Note: the PDK is modified. The flow below ran on IHP SG13G2 with a modified .lib file, in which the cells' delays, pin capacitances and power were randomly rescaled. The results are therefore not those of the original IHP SG13G2. The other PDK files (.lef, .gds, wire RC) are unchanged.

File: src/rtl/rdata_packetizer_if.sv
// AXI-Stream output bundle of the read-data packetizer.
//   tdata  : beat payload
//   tkeep  : byte enables (all ones on valid beats)
//   tlast  : packet end marker
//   tvalid : beat valid
//   tready : downstream ready
// master drives the stream, slave consumes it.
interface rdata_packetizer_if #(
  parameter int DATA_WIDTH = 512
) ();
  logic [DATA_WIDTH-1:0]   tdata;
  logic [DATA_WIDTH/8-1:0] tkeep;
  logic                    tlast;
  logic                    tvalid;
  logic                    tready;

  modport master (output tdata, output tkeep, output tlast, output tvalid, input tready);
  modport slave  (input tdata, input tkeep, input tlast, input tvalid, output tready);
endinterface

File: src/rtl/rdata_packetizer.sv
// Turns the unstallable DDR4 read-return beat stream into AXI-Stream packets.
// Tracks outstanding reads, closes a packet when the last outstanding read
// returns or MAX_PKT_BEATS beats have been collected, and buffers beats in a
// small FIFO so the downstream can apply back-pressure.
//   clk, rst    : UI clock, synchronous active-high reset
//   ddr_read    : per-slot read-command strobes (0..4 reads per cycle)
//   rd_data     : returned read beat, qualified by rd_data_en
//   m_axis      : AXI-Stream master (tdata/tkeep/tlast/tvalid, tready)
//   outstanding : reads issued but not yet returned
//   drop_err    : sticky, a beat was lost on a full buffer
//   cnt_err     : sticky, outstanding counter underflow or saturation
module rdata_packetizer #(
  parameter int DATA_WIDTH    = 512,
  parameter int CNT_WIDTH     = 16,
  parameter int MAX_PKT_BEATS = 16,
  parameter int FIFO_DEPTH    = 4
) (
  input  logic                  clk,
  input  logic                  rst,
  input  logic [3:0]            ddr_read,
  input  logic [DATA_WIDTH-1:0] rd_data,
  input  logic                  rd_data_en,
  rdata_packetizer_if.master    m_axis,
  output logic [CNT_WIDTH-1:0]  outstanding,
  output logic                  drop_err,
  output logic                  cnt_err
);

  localparam int PW   = $clog2(FIFO_DEPTH);
  localparam int FCW  = PW + 1;
  localparam int SW   = CNT_WIDTH + 3;

  typedef struct packed {
    logic [DATA_WIDTH-1:0] data;
    logic                  last;
  } entry_t;

  entry_t                mem_q [FIFO_DEPTH];
  entry_t                mem_d [FIFO_DEPTH];
  logic [PW-1:0]         wr_ptr_q, wr_ptr_d;
  logic [PW-1:0]         rd_ptr_q, rd_ptr_d;
  logic [FCW-1:0]        count_q, count_d;
  logic [CNT_WIDTH-1:0]  outstanding_q, outstanding_d;
  logic [7:0]            beat_cnt_q, beat_cnt_d;
  logic                  drop_err_q, drop_err_d;
  logic                  cnt_err_q, cnt_err_d;

  logic [2:0]            cur_reads;
  logic [SW-1:0]         sum;
  logic [SW-1:0]         nxt;
  logic                  full, empty, pop, push, beat_last;

  always_comb begin
    cur_reads = {2'b0, ddr_read[0]} + {2'b0, ddr_read[1]}
              + {2'b0, ddr_read[2]} + {2'b0, ddr_read[3]};
    sum   = SW'(outstanding_q) + SW'(cur_reads);
    nxt   = sum - SW'(rd_data_en);
    full  = (count_q == FCW'(FIFO_DEPTH));
    empty = (count_q == '0);
    pop   = !empty && m_axis.tready;
    push  = rd_data_en && (!full || pop);
    // sum == 0 is the underflow case; that beat also ends the packet since
    // nothing is left outstanding once the counter clamps at zero.
    beat_last = (sum <= SW'(1)) || (beat_cnt_q == 8'(MAX_PKT_BEATS - 1));

    mem_d         = mem_q;
    wr_ptr_d      = wr_ptr_q;
    rd_ptr_d      = rd_ptr_q;
    count_d       = count_q + FCW'(push) - FCW'(pop);
    beat_cnt_d    = beat_cnt_q;
    drop_err_d    = drop_err_q;
    cnt_err_d     = cnt_err_q;
    outstanding_d = nxt[CNT_WIDTH-1:0];

    if (rd_data_en) begin
      beat_cnt_d = beat_last ? '0 : beat_cnt_q + 8'd1;
      if (!push) drop_err_d = 1'b1;
    end

    if (rd_data_en && (sum == '0)) begin
      outstanding_d = '0;
      cnt_err_d     = 1'b1;
    end else if (nxt > SW'({CNT_WIDTH{1'b1}})) begin
      outstanding_d = '1;
      cnt_err_d     = 1'b1;
    end

    if (push) begin
      mem_d[wr_ptr_q] = '{data: rd_data, last: beat_last};
      wr_ptr_d        = wr_ptr_q + 1'b1;
    end
    if (pop) rd_ptr_d = rd_ptr_q + 1'b1;
  end

  always_ff @(posedge clk) begin
    if (rst) begin
      wr_ptr_q      <= '0;
      rd_ptr_q      <= '0;
      count_q       <= '0;
      outstanding_q <= '0;
      beat_cnt_q    <= '0;
      drop_err_q    <= 1'b0;
      cnt_err_q     <= 1'b0;
    end else begin
      mem_q         <= mem_d;
      wr_ptr_q      <= wr_ptr_d;
      rd_ptr_q      <= rd_ptr_d;
      count_q       <= count_d;
      outstanding_q <= outstanding_d;
      beat_cnt_q    <= beat_cnt_d;
      drop_err_q    <= drop_err_d;
      cnt_err_q     <= cnt_err_d;
    end
  end

  assign m_axis.tvalid = !empty;
  assign m_axis.tdata  = mem_q[rd_ptr_q].data;
  assign m_axis.tlast  = mem_q[rd_ptr_q].last;
  assign m_axis.tkeep  = '1;
  assign outstanding   = outstanding_q;
  assign drop_err      = drop_err_q;
  assign cnt_err       = cnt_err_q;

endmodule

File: src/flat_wrapper.sv
// flat-port wrapper written by rule: the top's interface ports become plain ports
module rdata_packetizer_flat 
#(
  parameter int DATA_WIDTH    = 512,
  parameter int CNT_WIDTH     = 16,
  parameter int MAX_PKT_BEATS = 16,
  parameter int FIFO_DEPTH    = 4
)
  (clk, rst, ddr_read, rd_data, rd_data_en, outstanding, drop_err, cnt_err, m_axis_tdata, m_axis_tkeep, m_axis_tlast, m_axis_tvalid, m_axis_tready);
  rdata_packetizer_if #(.DATA_WIDTH(DATA_WIDTH)) m_axis_i ();
  input  logic clk;
  input  logic rst;
  input  logic [3:0] ddr_read;
  input  logic [DATA_WIDTH-1:0] rd_data;
  input  logic rd_data_en;
  output logic [CNT_WIDTH-1:0] outstanding;
  output logic drop_err;
  output logic cnt_err;
  output wire logic [$bits(m_axis_i.tdata)-1:0] m_axis_tdata;
  output wire logic [$bits(m_axis_i.tkeep)-1:0] m_axis_tkeep;
  output wire logic [$bits(m_axis_i.tlast)-1:0] m_axis_tlast;
  output wire logic [$bits(m_axis_i.tvalid)-1:0] m_axis_tvalid;
  input wire logic [$bits(m_axis_i.tready)-1:0] m_axis_tready;
  assign m_axis_tdata = m_axis_i.tdata;
  assign m_axis_tkeep = m_axis_i.tkeep;
  assign m_axis_tlast = m_axis_i.tlast;
  assign m_axis_tvalid = m_axis_i.tvalid;
  assign m_axis_i.tready = m_axis_tready;
  rdata_packetizer #(.DATA_WIDTH(DATA_WIDTH), .CNT_WIDTH(CNT_WIDTH), .MAX_PKT_BEATS(MAX_PKT_BEATS), .FIFO_DEPTH(FIFO_DEPTH)) u_core (.clk(clk), .rst(rst), .ddr_read(ddr_read), .rd_data(rd_data), .rd_data_en(rd_data_en), .m_axis(m_axis_i), .outstanding(outstanding), .drop_err(drop_err), .cnt_err(cnt_err));
endmodule
File: config.mk
export PLATFORM = ihp-sg13g2
export DESIGN_NAME = rdata_packetizer_flat
export DESIGN_NICKNAME = d
export VERILOG_FILES = /design/src/rtl/rdata_packetizer_if.sv /design/src/rtl/rdata_packetizer.sv /design/src/flat_wrapper.sv
export SDC_FILE = /design/constraint.sdc
export NUM_CORES = 1
export LEC_CHECK = 0
export BUFFER_PORTS_ARGS = -buffer_cell sg13g2_buf_2
export CORE_ASPECT_RATIO = 1.25
export CORE_MARGIN = 25
export CORE_UTILIZATION = 35
export DETAILED_ROUTE_END_ITERATION = 7
export GPL_TIMING_DRIVEN = 0
export LIB_FILES = /design/modified/sg13g2_stdcell_typ_1p20V_25C.lib
export MAX_ROUTING_LAYER = Metal4
export SETUP_SLACK_MARGIN = 0.3
export SLEW_MARGIN = 10
export SYNTH_ARGS = -nofsm -noshare
export SYNTH_HDL_FRONTEND = slang
export SYNTH_SLANG_ARGS = --single-unit
File: constraint.sdc
create_clock -name clk -period 1.2 [get_ports clk]
set_clock_uncertainty 0.15 [all_clocks]
set_input_delay 0.24 -clock clk [delete_from_list [all_inputs] [get_ports clk]]
set_output_delay 0.24 -clock clk [all_outputs]
set_load 0.005 [all_outputs]
File: ihp-sg13g2_excerpts/config.mk
# From ihp-sg13g2/config.mk (excerpt)
# A value set with ?= is a default, which the design's own settings replace.
export DONT_USE_CELLS += \
sg13g2_lgcp_1 \
sg13g2_sighold \
sg13g2_slgcp_1 \
sg13g2_dfrbp_2
export IO_PLACER_V ?= Metal2
export IO_PLACER_H ?= Metal3
export MIN_ROUTING_LAYER    ?= Metal2
export MAX_ROUTING_LAYER    ?= Metal5
File: ihp-sg13g2_excerpts/tech.lef
# From ihp-sg13g2/lef/sg13g2_tech.lef (excerpt)
LAYER Metal1
  TYPE ROUTING ;
  DIRECTION HORIZONTAL ;
  PITCH 0.42 ;
  WIDTH 0.16 ;
END Metal1
LAYER Metal2
  TYPE ROUTING ;
  DIRECTION VERTICAL ;
  PITCH 0.48 ;
  WIDTH 0.20 ;
END Metal2
LAYER Metal3
  TYPE ROUTING ;
  DIRECTION HORIZONTAL ;
  PITCH 0.42 ;
  WIDTH 0.20 ;
END Metal3
LAYER Metal4
  TYPE ROUTING ;
  DIRECTION VERTICAL ;
  PITCH 0.48 ;
  WIDTH 0.20 ;
END Metal4
LAYER Metal5
  TYPE ROUTING ;
  DIRECTION HORIZONTAL ;
  PITCH 0.42 ;
  WIDTH 0.20 ;
END Metal5
# From ihp-sg13g2/lef/sg13g2_stdcell.lef (excerpt)
SITE CoreSite
  CLASS CORE ;
  SIZE 0.48 BY 3.78 ;
END CoreSite
File: ihp-sg13g2_excerpts/setRC.tcl
# From ihp-sg13g2/setRC.tcl (excerpt)
# Resistance in kohm and capacitance in pF, per um of wire. Final timing uses extracted values instead.
set_layer_rc -layer Metal2 -resistance 2.53519E-03 -capacitance 1.69121E-04
set_layer_rc -layer Metal3 -resistance 1.54329E-03 -capacitance 1.82832E-04
set_layer_rc -layer Metal4 -resistance 6.31424E-04 -capacitance 1.66454E-04
set_layer_rc -layer Metal5 -resistance 6.84051E-04 -capacitance 8.57431E-05
set_wire_rc -signal -resistance 2.07259E-03 -capacitance 1.73072E-04
set_wire_rc -clock -resistance 2.48603E-03 -capacitance 1.44812E-04
File: ihp-sg13g2_excerpts/modified/cells.lib
/* modified .lib: these are not the original PDK's values */
/* Excerpt of the modified library that the flow read. It holds, for a selection of cell families,
   the type with the most total area after synthesis of run 1. It also covers part of the worst
   setup path after synthesis of run 1. Some of that path's arcs have their delay table, with only
   the index points near the path's slews and loads. Of an arc's conditions, only those that set its
   delay on the path are kept. Further tables are examples, with their first few index points only.
   Other cells, attributes and tables are omitted. */
/* /design/modified/sg13g2_stdcell_typ_1p20V_25C.lib (modified) */
library (sg13g2_stdcell_typ_1p20V_25C) {
  delay_model : table_lookup;
  capacitive_load_unit (1,pf);
  leakage_power_unit : "1pW";
  time_unit : "1ns";
  voltage_unit : "1V";
  nom_voltage : 1.2;
  power_lut_template (POWER_7x7ds1) {
    variable_1 : input_transition_time;
    variable_2 : total_output_net_capacitance;
  }
  lu_table_template (TIMING_DELAY_7x7ds1) {
    variable_1 : input_net_transition;
    variable_2 : total_output_net_capacitance;
  }
  power_lut_template (passive_POWER_7x1ds1) {
    variable_1 : input_transition_time;
  }
  cell (sg13g2_a21oi_1) {
    area : 9.072;
    cell_leakage_power : 82.4234;
    pin (Y) {
      direction : "output";
      function : "!((A1*A2)+B1)";
      timing () {
        related_pin : "B1";
        timing_sense : negative_unate;
        timing_type : combinational;
        when : "(A1 * !A2)";
        cell_fall (TIMING_DELAY_7x7ds1) {
          index_1 ("0.0186, 0.0966, 0.174");
          index_2 ("0.001, 0.0234");
          values ( \
            "0.0184767, 0.0617131", \
            "0.0365603, 0.100034", \
            "0.0461832, 0.128666" \
          );
        }
      }
    }
    pin (A1) {
      direction : "input";
      capacitance : 0.00250155;
    }
    pin (A2) {
      direction : "input";
      capacitance : 0.00253108;
    }
    pin (B1) {
      direction : "input";
      capacitance : 0.00238898;
    }
  }
  cell (sg13g2_and3_1) {
    area : 12.7008;
    cell_leakage_power : 58.6648;
    pin (X) {
      direction : "output";
      function : "(A*B*C)";
    }
    pin (A) {
      direction : "input";
      capacitance : 0.00215536;
    }
    pin (B) {
      direction : "input";
      capacitance : 0.00213725;
    }
    pin (C) {
      direction : "input";
      capacitance : 0.00214411;
    }
  }
  cell (sg13g2_and4_1) {
    area : 14.5152;
    pin (X) {
      direction : "output";
      function : "(A*B*C*D)";
      timing () {
        related_pin : "A";
        timing_sense : positive_unate;
        timing_type : combinational;
        cell_rise (TIMING_DELAY_7x7ds1) {
          index_1 ("0.0186, 0.0966");
          index_2 ("0.001, 0.0234, 0.039");
          values ( \
            "0.067132, 0.116023, 0.142909", \
            "0.0848774, 0.134174, 0.161011" \
          );
        }
      }
    }
    pin (A) {
      direction : "input";
      capacitance : 0.0020143;
    }
    pin (B) {
      direction : "input";
      capacitance : 0.00212142;
    }
    pin (C) {
      direction : "input";
      capacitance : 0.00211751;
    }
    pin (D) {
      direction : "input";
      capacitance : 0.00212428;
    }
  }
  cell (sg13g2_buf_1) {
    area : 7.2576;
    cell_leakage_power : 89.3568;
    pin (X) {
      direction : "output";
      function : "A";
      internal_power () {
        related_pin : "A";
        rise_power (POWER_7x7ds1) {
          index_1 ("0.0186, 0.0966, 0.174");
          index_2 ("0.001, 0.0234");
          values ( \
            "0.00908593, 0.00973783", \
            "0.00865445, 0.00918878", \
            "0.00871485, 0.00910684" \
          );
        }
      }
    }
    pin (A) {
      direction : "input";
      capacitance : 0.00181071;
    }
  }
  cell (sg13g2_buf_2) {
    area : 9.072;
    pin (X) {
      direction : "output";
      function : "A";
      timing () {
        related_pin : "A";
        timing_sense : positive_unate;
        timing_type : combinational;
        cell_rise (TIMING_DELAY_7x7ds1) {
          index_1 ("0.0186, 0.0966");
          index_2 ("0.001, 0.0468");
          values ( \
            "0.0431726, 0.0971755", \
            "0.0720015, 0.126837" \
          );
        }
      }
    }
    pin (A) {
      direction : "input";
      capacitance : 0.00209541;
    }
  }
  cell (sg13g2_buf_4) {
    area : 14.5152;
    pin (X) {
      direction : "output";
      function : "A";
      timing () {
        related_pin : "A";
        timing_sense : positive_unate;
        timing_type : combinational;
        cell_rise (TIMING_DELAY_7x7ds1) {
          index_1 ("0.0186, 0.0966, 0.174");
          index_2 ("0.001, 0.0936");
          values ( \
            "0.0545643, 0.112783", \
            "0.0866727, 0.145803", \
            "0.109393, 0.170427" \
          );
        }
      }
    }
    pin (A) {
      direction : "input";
      capacitance : 0.00296172;
    }
  }
  cell (sg13g2_dfrbpq_1) {
    area : 48.9888;
    cell_leakage_power : 214.417;
    pin (Q) {
      direction : "output";
      function : "IQ";
      timing () {
        related_pin : "CLK";
        timing_sense : non_unate;
        timing_type : rising_edge;
        cell_rise (TIMING_DELAY_7x7ds1) {
          index_1 ("0.0186, 0.0966, 0.174");
          index_2 ("0.001, 0.0234");
          values ( \
            "0.0937872, 0.132934", \
            "0.11633, 0.155821", \
            "0.131731, 0.17115" \
          );
        }
      }
    }
    pin (CLK) {
      direction : "input";
      capacitance : 0.00312974;
      internal_power () {
        rise_power (passive_POWER_7x1ds1) {
          index_1 ("0.0186, 0.0966, 0.174");
          values ( \
            "0.0148027, 0.0142851, 0.0143204" \
          );
        }
      }
    }
    pin (D) {
      direction : "input";
      capacitance : 0.00160417;
    }
    pin (RESET_B) {
      direction : "input";
      capacitance : 0.00574793;
    }
    ff (IQ,IQN) {
      clear : "RESET_B'";
      clocked_on : "CLK";
      next_state : "D";
    }
  }
  cell (sg13g2_inv_1) {
    area : 5.4432;
    cell_leakage_power : 31.5016;
    pin (Y) {
      direction : "output";
      function : "!(A)";
      timing () {
        related_pin : "A";
        timing_sense : negative_unate;
        timing_type : combinational;
        cell_rise (TIMING_DELAY_7x7ds1) {
          index_1 ("0.0186, 0.0966, 0.174");
          index_2 ("0.001, 0.0234, 0.039");
          values ( \
            "0.0111049, 0.0458443, 0.069194", \
            "0.02151, 0.0687847, 0.0930647", \
            "0.026708, 0.0869562, 0.114068" \
          );
        }
      }
    }
    pin (A) {
      direction : "input";
      capacitance : 0.00312552;
    }
  }
  cell (sg13g2_mux2_1) {
    area : 18.144;
    cell_leakage_power : 103.462;
    pin (X) {
      direction : "output";
      function : "(!S*A0)+(S*A1)";
      timing () {
        related_pin : "A0";
        timing_sense : positive_unate;
        timing_type : combinational;
        cell_rise (TIMING_DELAY_7x7ds1) {
          index_1 ("0.0186, 0.0966");
          index_2 ("0.001, 0.0234, 0.039");
          values ( \
            "0.0419918, 0.0795274, 0.103121", \
            "0.0608677, 0.0985802, 0.122225" \
          );
        }
      }
      internal_power () {
        related_pin : "S";
        rise_power (POWER_7x7ds1) {
          index_1 ("0.0186, 0.0966, 0.174");
          index_2 ("0.001, 0.0234");
          values ( \
            "0.00989368, 0.0103085", \
            "0.00979412, 0.0101879", \
            "0.00976011, 0.0100768" \
          );
        }
      }
    }
    pin (A0) {
      direction : "input";
      capacitance : 0.00328105;
    }
    pin (A1) {
      direction : "input";
      capacitance : 0.00340384;
    }
    pin (S) {
      direction : "input";
      capacitance : 0.00595937;
    }
  }
  cell (sg13g2_nand2_1) {
    area : 7.2576;
    cell_leakage_power : 32.4982;
    pin (Y) {
      direction : "output";
      function : "!(A*B)";
      timing () {
        related_pin : "B";
        timing_sense : negative_unate;
        timing_type : combinational;
        cell_fall (TIMING_DELAY_7x7ds1) {
          index_1 ("0.0186, 0.0966, 0.174");
          index_2 ("0.001, 0.0234");
          values ( \
            "0.0196341, 0.071778", \
            "0.0334289, 0.0924336", \
            "0.0414239, 0.109961" \
          );
        }
      }
    }
    pin (A) {
      direction : "input";
      capacitance : 0.00271277;
    }
    pin (B) {
      direction : "input";
      capacitance : 0.00279943;
    }
  }
  cell (sg13g2_nor2_1) {
    area : 7.2576;
    cell_leakage_power : 42.291;
    pin (Y) {
      direction : "output";
      function : "!(A+B)";
      timing () {
        related_pin : "A";
        timing_sense : negative_unate;
        timing_type : combinational;
        cell_rise (TIMING_DELAY_7x7ds1) {
          index_1 ("0.0186, 0.0966");
          index_2 ("0.001, 0.0234, 0.039");
          values ( \
            "0.0360752, 0.148709, 0.225919", \
            "0.0564251, 0.175474, 0.252944" \
          );
        }
      }
    }
    pin (A) {
      direction : "input";
      capacitance : 0.00270621;
    }
    pin (B) {
      direction : "input";
      capacitance : 0.00259796;
    }
  }
  cell (sg13g2_o21ai_1) {
    area : 9.072;
    cell_leakage_power : 63.32;
    pin (Y) {
      direction : "output";
      function : "!((A1+A2)*B1)";
      timing () {
        related_pin : "A1";
        timing_sense : negative_unate;
        timing_type : combinational;
        cell_rise (TIMING_DELAY_7x7ds1) {
          index_1 ("0.0186, 0.0966");
          index_2 ("0.001, 0.0234, 0.039");
          values ( \
            "0.062831, 0.210209, 0.311125", \
            "0.0896274, 0.24067, 0.341852" \
          );
        }
      }
    }
    pin (A1) {
      direction : "input";
      capacitance : 0.00306811;
    }
    pin (A2) {
      direction : "input";
      capacitance : 0.00303995;
    }
    pin (B1) {
      direction : "input";
      capacitance : 0.00292076;
    }
  }
  cell (sg13g2_or2_1) {
    area : 9.072;
    cell_leakage_power : 72.3838;
    pin (X) {
      direction : "output";
      function : "(A+B)";
    }
    pin (A) {
      direction : "input";
      capacitance : 0.00283906;
    }
    pin (B) {
      direction : "input";
      capacitance : 0.00264169;
    }
  }
  cell (sg13g2_or3_1) {
    area : 12.7008;
    pin (X) {
      direction : "output";
      function : "(A+B+C)";
      timing () {
        related_pin : "B";
        timing_sense : positive_unate;
        timing_type : combinational;
        cell_rise (TIMING_DELAY_7x7ds1) {
          index_1 ("0.0186, 0.0966, 0.174");
          index_2 ("0.001, 0.0234, 0.039");
          values ( \
            "0.0414999, 0.0861975, 0.11535", \
            "0.0675662, 0.112681, 0.141853", \
            "0.0847724, 0.130745, 0.159889" \
          );
        }
      }
    }
    pin (A) {
      direction : "input";
      capacitance : 0.00298336;
    }
    pin (B) {
      direction : "input";
      capacitance : 0.00290677;
    }
    pin (C) {
      direction : "input";
      capacitance : 0.00276354;
    }
  }
  cell (sg13g2_tiehi) {
    area : 7.2576;
    cell_leakage_power : 34.8397;
    pin (L_HI) {
      direction : "output";
      function : "1";
    }
  }
  cell (sg13g2_xnor2_1) {
    area : 14.5152;
    cell_leakage_power : 91.5405;
    pin (Y) {
      direction : "output";
      function : "!(A^B)";
      timing () {
        related_pin : "A";
        timing_sense : non_unate;
        timing_type : combinational;
        cell_rise (TIMING_DELAY_7x7ds1) {
          index_1 ("0.0186, 0.0966, 0.174");
          index_2 ("0.001, 0.0234, 0.039");
          values ( \
            "0.0320937, 0.109985, 0.163045", \
            "0.0483433, 0.128964, 0.182239", \
            "0.0584378, 0.145357, 0.199091" \
          );
        }
      }
    }
    pin (A) {
      direction : "input";
      capacitance : 0.00528448;
    }
    pin (B) {
      direction : "input";
      capacitance : 0.00478301;
    }
  }
}
(results with the modified .lib)
; The excerpt's cells in the synthesized netlist of run 1
[synth_cell_usage]
columns = cell_type, count, total_area_um2
row1 = dfrbpq_1, 2085, 102141.6
row2 = mux2_1, 2049, 37177.1
row3 = buf_1, 716, 5196.4
row4 = buf_2, 183, 1660.2
row5 = buf_4, 89, 1291.9
row6 = a21oi_1, 33, 299.4
row7 = nor2_1, 41, 297.6
row8 = xnor2_1, 13, 188.7
row9 = o21ai_1, 14, 127.0
row10 = nand2_1, 17, 123.4
row11 = and3_1, 9, 114.3
row12 = inv_1, 14, 76.2
row13 = or2_1, 5, 45.4
row14 = and4_1, 2, 29.0
row15 = or3_1, 1, 12.7
row16 = tiehi, 1, 7.3
row17 = other types (22), 617, 20852.6
row18 = total, 5889, 169640.7

; Slew, load and delay along the worst setup path after synthesis of run 1
; OpenSTA, ideal clock, no wires.
[synth_path_start]
kind = input to register
input_arrival_ns = 0.2400
[synth_arcs]
columns = cell_type, pins, edge_in_out, in_slew_ns, load_pF, cell_delay_ns
row1 = buf_16, A -> X, fall -> fall, 0.0000, 0.0200, 0.0444
row2 = or2_2, A -> X, fall -> fall, 0.0147, 0.0077, 0.0875
row3 = a221oi_1, A2 -> Y, fall -> rise, 0.0268, 0.0030, 0.1155
row4 = or3_1, B -> X, rise -> rise, 0.0887, 0.0021, 0.0672
row5 = buf_2, A -> X, rise -> rise, 0.0158, 0.0146, 0.0581
row6 = and4_1, A -> X, rise -> rise, 0.0317, 0.0021, 0.0726
row7 = buf_2, A -> X, rise -> rise, 0.0218, 0.0102, 0.0552
row8 = and3_1, B -> X, rise -> rise, 0.0254, 0.0021, 0.0623
row9 = buf_2, A -> X, rise -> rise, 0.0177, 0.0083, 0.0514
row10 = nand2_1, B -> Y, rise -> fall, 0.0223, 0.0053, 0.0303
row11 = nand2b_1, B -> Y, fall -> rise, 0.0339, 0.0031, 0.0211
row12 = buf_4, A -> X, rise -> rise, 0.0169, 0.0248, 0.0688
row13 = buf_8, A -> X, rise -> rise, 0.0321, 0.0245, 0.0552
row14 = a21oi_1, B1 -> Y, rise -> fall, 0.0202, 0.0016, 0.0201
[synth_path_end]
t_arrival_ns = 1.0496
required_ns = 0.9777
slack_ns = -0.0719

(results with the modified .lib)
==> results of run 1 <==
cell usage in the layout (no fill, tap or decap), types with 108 or more instances in the layout:
cell type / n
buf_1: 840
buf_16: 575
buf_2: 605
buf_4: 108
buf_8: 156
dfrbpq_1: 2085
dlygate4sd3_1: 516
mux2_1: 2049
mux4_1: 513
tiehi: 2149
final cells by class:
class	count	share of cell area
Tie cell	2149	0.0683
Inverter	14	0.000341
Sequential cell	2085	0.447
Multi-Input combinational cell	2791	0.259
Buffer	998	0.0609
Antenna cell	31	0.000738
Clock buffer	377	0.0748
Clock inverter	6	0.000199
Timing Repair Buffer	1425	0.0890
state kept, by name, summed over array words and instances (netlist names):
signal	count
u_core.beat_cnt_q	8
u_core.cnt_err	1
u_core.count_q	3
u_core.drop_err	1
u_core.mem_q	2052
u_core.outstanding	16
u_core.rd_ptr_q	2
u_core.wr_ptr_q	2
per-stage QoR:
step,utilization,total power [mW],cell area [um2],hold slack (ns),setup slack [ns]
3_3_place_gp,0.402,202,194000,0.0203,-0.992
5_1_grt,0.474,310,228000,-0.0658,-0.530
4_1_cts,0.468,303,225000,-0.0961,-0.501
6_report,0.474,303,228000,0.0281,-0.475
2_1_floorplan,-,190,189000,0.0130,-0.0351
3_5_place_dp,0.407,204,196000,0.0261,-1.11
final timing paths:
check	end	slack [ns]	cells past startpoint
worst min-delay path	u_core.mem_q[405]	0.03	1
worst max register to register	u_core.mem_q[1236]	-0.32	11
worst min register to register	u_core.mem_q[405]	0.03	1
worst max-delay path	u_core.mem_q[1236]	-0.48	12
repair_timing:
| action | CTS | global route |
|---|---|---|
| endpoints found under the hold margin | 2063 | 3 |
| pin swaps | 1 | 1 |
| setup buffers | 16 | 31 |
| resized for setup | 578 | 278 |
| endpoints found under the setup margin | 2610 | 2609 |
routing by layer:
metal,global-route usage,up-vias,wire length (um)
Metal1,-,29121,-
Metal2,0.213,26356,214000
Metal3,0.154,443,190000
Metal4,0.00198,0,5040
Metal5,-,-,0
where the power goes:
group | internal, mW | switching, mW
combinational | 26.7 | 13.1
sequential | 161 | 7.39
clock | 72.8 | 21.9
worst max-delay path: cells and delay by family:
| family | cells | cell delay [ns] |
|---|---|---|
| muxes | 1 | 0.12 |
| buffers and inverters | 9 | 1.22 |
| and+or+nand+nor | 2 | 0.16 |
kinds of logic (layout without fill, tap and decap cells):
kind of cell | Yosys count | count (layout) | synth area share
muxes | 2562 | 2562 | 0.334
DFF | 2085 | 2085 | 0.602
buffers and inverters | 1012 | 2820 | 0.0501
and+or+nand+nor | 144 | 144 | 0.00776
AOI/OAI and AO/OA | 63 | 63 | 0.00370
xor gates and xnor gates | 22 | 22 | 0.00188
other | 1 | 2180 | 0.0000428
==> reports/metrics.cfg, run 1 <==
[run]
max_cap_violations=0

[synthesis]
ys_ff_latch=2085
yosysWarnings=1
syn_inst=5889
synth_commonest_cells=dfrbpq_1 (2085), mux2_1 (2049), buf_1 (716)
synth_top_area_frac=0.602
yosys.area.top_type=dfrbpq_1
synth_area_um2=170000
synthTopCellsByArea=dfrbpq_1 (60%), mux2_1 (22%), mux4_1 (12%)
ys_seq_area_frac=0.602
synth_flop_cell=dfrbpq_1
syn_avg_cell_area_um2=28.8
ys_types=38
yosysMostFrequentCell=dfrbpq_1

[cells_and_area]
syn_to_final_growth_pct=34.7
n_fill_cell=25577
drive_above_1_share=0.150
num-nets-final=10319
regArea_um2=102000
finalNonFillerCells=9876
multiInputGateArea_um2=59100

[cts]
cts_hold_buf=516
clkLatencyLatePin_ns=0.31
clockRootBuffer=buf_16
clockBufferDepth=4
cts_tree=done
cts_buffers=335
path_clk_slew_ns=0.02
cts.sink_count=2085
h-tree-depth=6

[floorplanning]
rows=205
ios=1116
die_y_um=828
die_area_um2=557000
start_util=0.352
nWellTaps=0
die_w_um=673
fp.coreArea_um2=482000

[setup_path]
setup.worst_path.start_class=primary input
worst_path_largest_cell_delay_ns=0.28
cp_max_fo=8
startpoint=m_axis_tready
slowest_stage=dlygate4sd3_1
worstPathArrival_ns=1.76
worstPathCellList=buf_16, dlygate4sd3_1, buf_4, nor4_2, buf_4, buf_8, nor4_2, buf_8, buf_1, buf_2, buf_1, mux2_1
crit_required_ns=1.28
timing.rr.start=u_core.count_q[1]
critPathCaptureType=register
critPathKind=primary input to register

[drt]
drt-total-wl_um=409000
drc=0
first_pass_iters=5
initialDrtViolationCount=2077
ant_nets=0
vias=55920
routed_via_density=5.66
wl_per_cell_um=41.4

[global_routing]
grt_pass1_wl_um=573000
grt_max_degree=9
grt_use_total=0.125
grt_pass1_vias=63712
grt-ovfl-total=0
antenna_found_initial=37

[placement]
dpl.hpwl_um=321000
dp_cells=8899
io_buffer_count=532
gp_congestion=0.743

[sta]
fanout_violations=0
post-route-min-period_ns=1.68
slew_headroom=0.868
rsz0062_at_grt=true
max_freq_mhz=597
final_hold_viol_count=0
fin_setup_tns_ns=-582.78
final-setup-viol-count=2542
min_period_over_period=1.40
finalMaxSlewViolations=0
timing.final.ws_setup_ns=-0.475
tightest_slew_ns=0.332

[power]
power_leakage_nw=10800
p_per_area_nw_per_um2=1330
ir_worst_vdd_mv=22.0

[status]
violations=negative setup slack
status=finished, violations left

[worst_hold_path]
min-delay-start=u_core.mem_q[405]
hold_class=register to register

Power figures use the tool's default switching activity.
==> run 2: changes to the inputs <==
- CORE_ASPECT_RATIO: 1.25 -> 1.2
- CTS_BUF_LIST: default -> sg13g2_buf_2
(results with the modified .lib)
==> run 2 against run 1 <==
  * The flow finishes with violations (negative hold slack, max-fanout violations, negative setup slack)
  * Clock power down 56%
  * Sequential power hardly changed
  * Worst setup slack lost 0.21 ns
  * Cell area grew 3.0%
  * Global-route usage is 0.41 points higher
  * Die area barely moved
  * Register-to-register slack worse by 0.35 ns
  * Power down 17%
  * Critical endpoint is now u_core.mem_q[384]
  * Largest power group unchanged
==> reports/metrics.cfg, run 2 (synthesized netlist as in run 1, its figures left out) <==
[status]
status=finished, violations left
violations=negative hold slack, max-fanout violations, negative setup slack

[setup_path]
worst-path-buf-inv=10  ; +1
setup.worst_path.start_class=primary input
cp_max_fo=8  ; unchanged
worstPathArrival_ns=2.31  ; +0.55 ns
critPathKind=primary input to register
worst_path_largest_cell_delay_ns=0.36  ; +0.08 ns
critPathCaptureType=register
worstPathCellList=buf_16, dlygate4sd3_1, buf_1, dlygate4sd3_1, nor4_2, buf_2, nor2_2, nand2_1, or2_1, buf_8, buf_16, buf_1, buf_16, buf_1, mux2_1
crit_required_ns=1.63  ; +0.35 ns
path_delay_family=buffers and inverters
regToRegSetupSlack_ns=-0.67  ; -0.35 ns
slowest_stage=buf_1

[sta]
hold_ws_ns=-0.294  ; -0.322 ns
rsz0062_at_grt=true
tightest_slew_ns=0.491  ; +0.160 ns
final-setup-viol-count=2575  ; +1.3%
post-route-min-period_ns=1.89  ; +0.210 ns
finalMaxSlewViolations=0  ; unchanged
timing.final.ws_setup_ns=-0.685  ; -0.210 ns
max_freq_mhz=530  ; -11%
slew_headroom=0.804  ; -0.0637
min_period_over_period=1.57  ; +0.175
final_hold_viol_count=15  ; +15
fanout_violations=8  ; +8

[floorplanning]
rows=201  ; -2.0%
die_y_um=813  ; -1.9%
die_area_um2=557000  ; about the same
nWellTaps=0  ; unchanged
start_util=0.352  ; about the same
die_w_um=686  ; +1.9%
fp.coreArea_um2=482000  ; about the same
ios=1116  ; unchanged

[global_routing]
grt_max_degree=17  ; +8
grt_pass1_wl_um=595000  ; +3.8%
top_usage_layer=Metal2
use_metal3=0.160  ; +0.00593
grt_pass1_vias=68283  ; +7.2%
grt_use_total=0.129  ; +0.00409
grt-ovfl-total=0  ; unchanged
antenna_found_initial=28  ; -24%
gr-usage-metal4=0.00252  ; +0.000536
metal2_usage=0.218  ; +0.00503

[placement]
dpl.hpwl_um=322000  ; +0.12%
io_buffer_count=532  ; unchanged
placed_area_um2=196000  ; unchanged
pre_cts_slack_ns=-1.17  ; -0.0572 ns
gp_congestion=0.756  ; +1.7%

[drt]
ant_nets=0  ; unchanged
wl_metal3_um=199000  ; +4.9%
vias=62706  ; +12%
wl_per_cell_um=37.6  ; -9.4%
first_pass_iters=5  ; unchanged
drc=0  ; unchanged
wl_metal4_um=7560  ; +50%
initialDrtViolationCount=2834  ; +36%
drt-total-wl_um=434000  ; +6.1%
metal2_length_um=228000  ; +6.2%
routed_via_density=5.42  ; -4.2%

[cts]
cts_buffers=768  ; +130%
cts_tree=done
clkLatencyLatePin_ns=0.68  ; +0.37 ns
clockBufferDepth=4  ; unchanged
cts.sink_count=2085  ; unchanged
path_clk_slew_ns=0.04  ; +0.02 ns
h-tree-depth=7  ; +1
clockRootBuffer=buf_2

[power]
ir_worst_vdd_mv=20.7  ; -6.0%
p_per_area_nw_per_um2=1070  ; -19%
power_leakage_nw=10400  ; -2.8%

[cells_and_area]
num-nets-final=11727  ; +14%
final_common_cell=tiehi
syn_to_final_growth_pct=38.7
largest_register_ffs=2052  ; unchanged
fin_area_um2=235000  ; +3.0%
n_fill_cell=25535  ; -0.16%
final_cell_mix=tiehi (2149), dfrbpq_1 (2084), mux2_1 (2049)
drive_above_1_share=0.161  ; +0.0110
top_register=u_core.mem_q

[worst_hold_path]
hold_class=primary input to register

[run]
max_cap_violations=0  ; unchanged

## run 2: cell count changes in the layout (fill, tap and decap cells not counted), moves of 12 or more
cell,before,now
antennanp,31,19
buf_1,840,861
buf_16,575,183
buf_2,605,1374
buf_4,108,125
buf_8,156,123
dlygate4sd3_1,516,1509
inv_1,18,320
inv_2,1,25
## run 2: per-layer routing
metal,vias to the layer above,part of all wire
Metal1,32034,-
Metal2,29866,0.52
Metal3,806,0.46
Metal4,0,0.017
Metal5,-,0
## run 2: path summary, 6_finish.rpt
check | start | end | cells past startpoint
setup reg to reg | u_core.count_q[1] | u_core.mem_q[384] | 13
setup / recovery | m_axis_tready | u_core.mem_q[384] | 15
hold / removal | ddr_read[2] | u_core.outstanding[0] | 5
hold reg to reg | u_core.mem_q[0] | u_core.mem_q[0] | 2
## run 2: timing repair
item / CTS / global route
gates resized for setup: 530 / 210
hold endpoints to repair: 2085 / 1641
setup endpoints to repair: 2610 / 2609
setup buffers: 13 / 16
hold buffers: 1084 / 425
## run 2: per-stage QoR
| step | TNS (ns) | cells | hold WS (ns) | utilization | total power [mW] |
|---|---|---|---|---|---|
| after floorplan | -0.492 | 8037 | 0.0130 | - | 190 |
| after global placement | -641.36 | 8569 | 0.0220 | 0.401 | 202 |
| after detailed placement | -1316.75 | 8899 | 0.0228 | 0.406 | 204 |
| after CTS | -1037.92 | 11104 | -0.401 | 0.469 | 249 |
| after global routing | -1263.03 | 11562 | -0.485 | 0.488 | 260 |
| final | -831.84 | 11564 | -0.294 | 0.488 | 253 |
## run 2: area by class of cell
type | instances | area [um2] | area share
buffer | 998 | 13500 | 0.0575
sequential | 2085 | 102000 | 0.434
multi-input combinational | 2791 | 59100 | 0.251
clock buffer | 777 | 7050 | 0.0300
antenna | 19 | 103 | 0.000440
timing repair buffer | 2400 | 35800 | 0.152
inverter | 14 | 76.2 | 0.000324
clock inverter | 331 | 1850 | 0.00785
tie | 2149 | 15600 | 0.0663
## run 2: tightest hold or removal path: cells and delay by family
family	cells	cell delay, ns
AOI/OAI and AO/OA	1	0.05
buffers and inverters	1	0.04
xor gates and xnor gates	3	0.18
## run 2: where the power goes
| part | internal (mW) | switching [mW] |
|---|---|---|
| Combinational | 29.1 | 13.8 |
| Clock | 21.1 | 20.3 |
| Sequential | 161 | 7.50 |
==> run 3: changes to the inputs <==
- CORE_UTILIZATION: 35 -> 40
(results with the modified .lib)
==> run 3 against run 2 <==
  * The flow still finishes with violations (negative hold slack, max-fanout violations, negative setup slack)
  * Die area shrank 12%
  * Cell area up 0.98%
  * Utilization up 7.5 points
  * First-iteration DRC count rose by 8.0%
  * Combinational power up 3%
  * Global-route usage grew 1.4 points
  * Register-to-register slack worse by 0.03 ns
  * Worst hold slack improved by 0.0046 ns
  * Critical path type is now register to register
  * Critical endpoint is now u_core.mem_q[370]
  * Largest cell class unchanged
==> reports/metrics.cfg, run 3 (synthesized netlist as in run 1, its figures left out) <==
[setup_path]
cpMostUsedCell=buf_1
critPathCaptureType=register
timing.rr.end=u_core.mem_q[370]
r2r_cells=13  ; unchanged
critPathKind=register to register
worstPathArrival_ns=2.34  ; +0.03 ns
crit_required_ns=1.65  ; +0.02 ns
setup.worst_path.start_class=register
timing.rr.start=u_core.count_q[1]
worst_path_largest_cell_delay_ns=0.38  ; +0.02 ns
cp_max_fo=8  ; unchanged
worstPathCellList=buf_2, buf_1, nor4_2, buf_2, nor2_2, nand2_1, or2_1, buf_8, buf_16, buf_1, buf_16, buf_1, mux2_1
regToRegSetupSlack_ns=-0.70  ; -0.03 ns
slowest_stage=buf_1

[cells_and_area]
regArea_um2=102000  ; about the same
final_common_cell=tiehi
n_fill_cell=20466  ; -20%
final_cell_mix=tiehi (2149), dfrbpq_1 (2085), mux2_1 (2049)
final_core_util=0.563  ; +0.0754
largest_register_ffs=2052  ; unchanged
drive_above_1_share=0.161  ; -0.000413
multiInputGateArea_um2=59100  ; unchanged
syn_to_final_growth_pct=40.0
fin_area_um2=238000  ; +0.98%
num-nets-final=11780  ; +0.45%
top_register=u_core.mem_q

[drt]
initialDrtViolationCount=3062  ; +8.0%
metal2_length_um=224000  ; -1.8%
drt-total-wl_um=429000  ; -1.3%
first_pass_iters=6  ; +1
wl_metal4_um=8050  ; +6.5%
wl_metal3_um=197000  ; -1.0%
wl_per_cell_um=36.8  ; -2.0%
vias=63092  ; +0.62%
drc=0  ; unchanged
ant_nets=0  ; unchanged
routed_via_density=5.42  ; -0.10%

[cts]
clockBufferDepth=4  ; unchanged
h-tree-depth=7  ; unchanged
cts_tree=done
cts_buffers=771  ; +0.39%
clkLatencyLatePin_ns=0.67  ; about the same
clockRootBuffer=buf_2
cts.sink_count=2085  ; unchanged
path_clk_slew_ns=0.04  ; about the same

[floorplanning]
die_area_um2=492000  ; -12%
start_util=0.402  ; +0.0504
ios=1116  ; unchanged
die_w_um=644  ; -6.0%
die_y_um=763  ; -6.1%
rows=188  ; -6.5%
fp.coreArea_um2=422000  ; -13%
nWellTaps=0  ; unchanged

[placement]
dpl.hpwl_um=315000  ; -2.2%
gp_congestion=0.745  ; -1.5%
placed_area_um2=196000  ; unchanged
io_buffer_count=532  ; unchanged
pre_cts_slack_ns=-1.11  ; +0.0620 ns

[sta]
min_period_over_period=1.58  ; +0.0103
timing.final.ws_setup_ns=-0.697  ; -0.0123 ns
post-route-min-period_ns=1.90  ; +0.0123 ns
tightest_slew_ns=0.525  ; +0.0339 ns
finalMaxSlewViolations=0  ; unchanged
fanout_violations=8  ; unchanged
final_hold_viol_count=15  ; unchanged
rsz0062_at_grt=true
max_freq_mhz=527  ; -0.65%
slew_headroom=0.791  ; -0.0135
final-setup-viol-count=2557  ; -0.70%
hold_ws_ns=-0.289  ; +0.00460 ns

[status]
violations=negative hold slack, max-fanout violations, negative setup slack
status=finished, violations left

[global_routing]
grt_pass1_wl_um=587000  ; -1.3%
grt_use_total=0.143  ; +0.0141
grt_pass1_vias=68588  ; +0.45%
grt-ovfl-total=0  ; unchanged
antenna_found_initial=6  ; -79%
grt_max_degree=17  ; unchanged

[power]
power_leakage_nw=8170  ; -22%
fin_total_pwr_mw=254  ; +0.68%
p_per_area_nw_per_um2=1070  ; -0.29%
ir_worst_vdd_mv=22.5  ; +9.0%

[worst_hold_path]
min_path_cells=5  ; unchanged
hold_class=primary input to register
whs_endpoint=u_core.outstanding[0]
min-delay-start=ddr_read[2]

[run]
max_cap_violations=0  ; unchanged

## run 3: cell types whose count changed in the layout (fill, tap and decap cells not counted)
cell and delta:
buf_8 +73, inv_1 +56, buf_2 -40, dlygate4sd3_1 +35, buf_4 -27, antennanp -15, buf_16 +14, inv_2 -8
buf_1 -5, dfrbpq_1 +1, dfrbpq_2 -1
## run 3: layout make-up
type,count,share of cell area
sequential,2085,0.430
tie,2149,0.0657
buffer,998,0.0577
inverter,14,0.000321
clock buffer,777,0.0297
timing repair buffer,2450,0.159
multi-input combinational,2791,0.249
antenna,4,0.0000917
clock inverter,379,0.00881
## run 3: worst max-delay path, delay by kind of cell (launching register included)
kind,cells,cell delay (ns)
buf+inv,8,1.15
simple gates,4,0.27
flops,1,0.10
mux,1,0.12
## run 3: worst max path at each step
| stage | from | end | slack [ns] | cells past startpoint |
|---|---|---|---|---|
| 2_1_floorplan | ddr_read[1] | u_core.outstanding[12] | -0.04 | 14 |
| 3_3_place_gp | u_core.rd_ptr_q[0] | m_axis_tdata[317] | -1.02 | 6 |
| 3_5_place_dp | u_core.rd_ptr_q[0] | m_axis_tdata[294] | -1.11 | 7 |
| 4_1_cts | u_core.rd_ptr_q[0] | m_axis_tdata[317] | -0.86 | 7 |
| 5_1_grt | u_core.rd_ptr_q[0] | m_axis_tdata[282] | -1.03 | 8 |
| 6_report | u_core.count_q[1] | u_core.mem_q[370] | -0.70 | 13 |
## run 3: metrics by stage
step                cells  setup TNS (ns)
floorplan            8037          -0.492
global placement     8569         -616.04
detailed placement   8899        -1021.27
CTS                 11203        -1036.06
global route        11647        -1298.12
finish              11647         -840.93
## run 3: report_power, final
group          internal, mW  switching (mW)  total (mW)
Combinational          30.7            13.8        44.5
Clock                  21.3            20.3        41.6
Sequential              161            7.54         168
## run 3: what timing repair did
item | 4_1_cts | 5_1_grt
endpoints found under the setup margin | 2610 | 2610
resized for setup | 608 | 264
hold buffers | 1127 | 417
setup buffers | 21 | 23
endpoints found under the hold margin | 2085 | 1681
## run 3: metal layers
layer | part of all wire | global-route usage
Metal4 | 0.019 | 0.00173
Metal5 | 0 | -
Metal2 | 0.52 | 0.242
Metal3 | 0.46 | 0.179
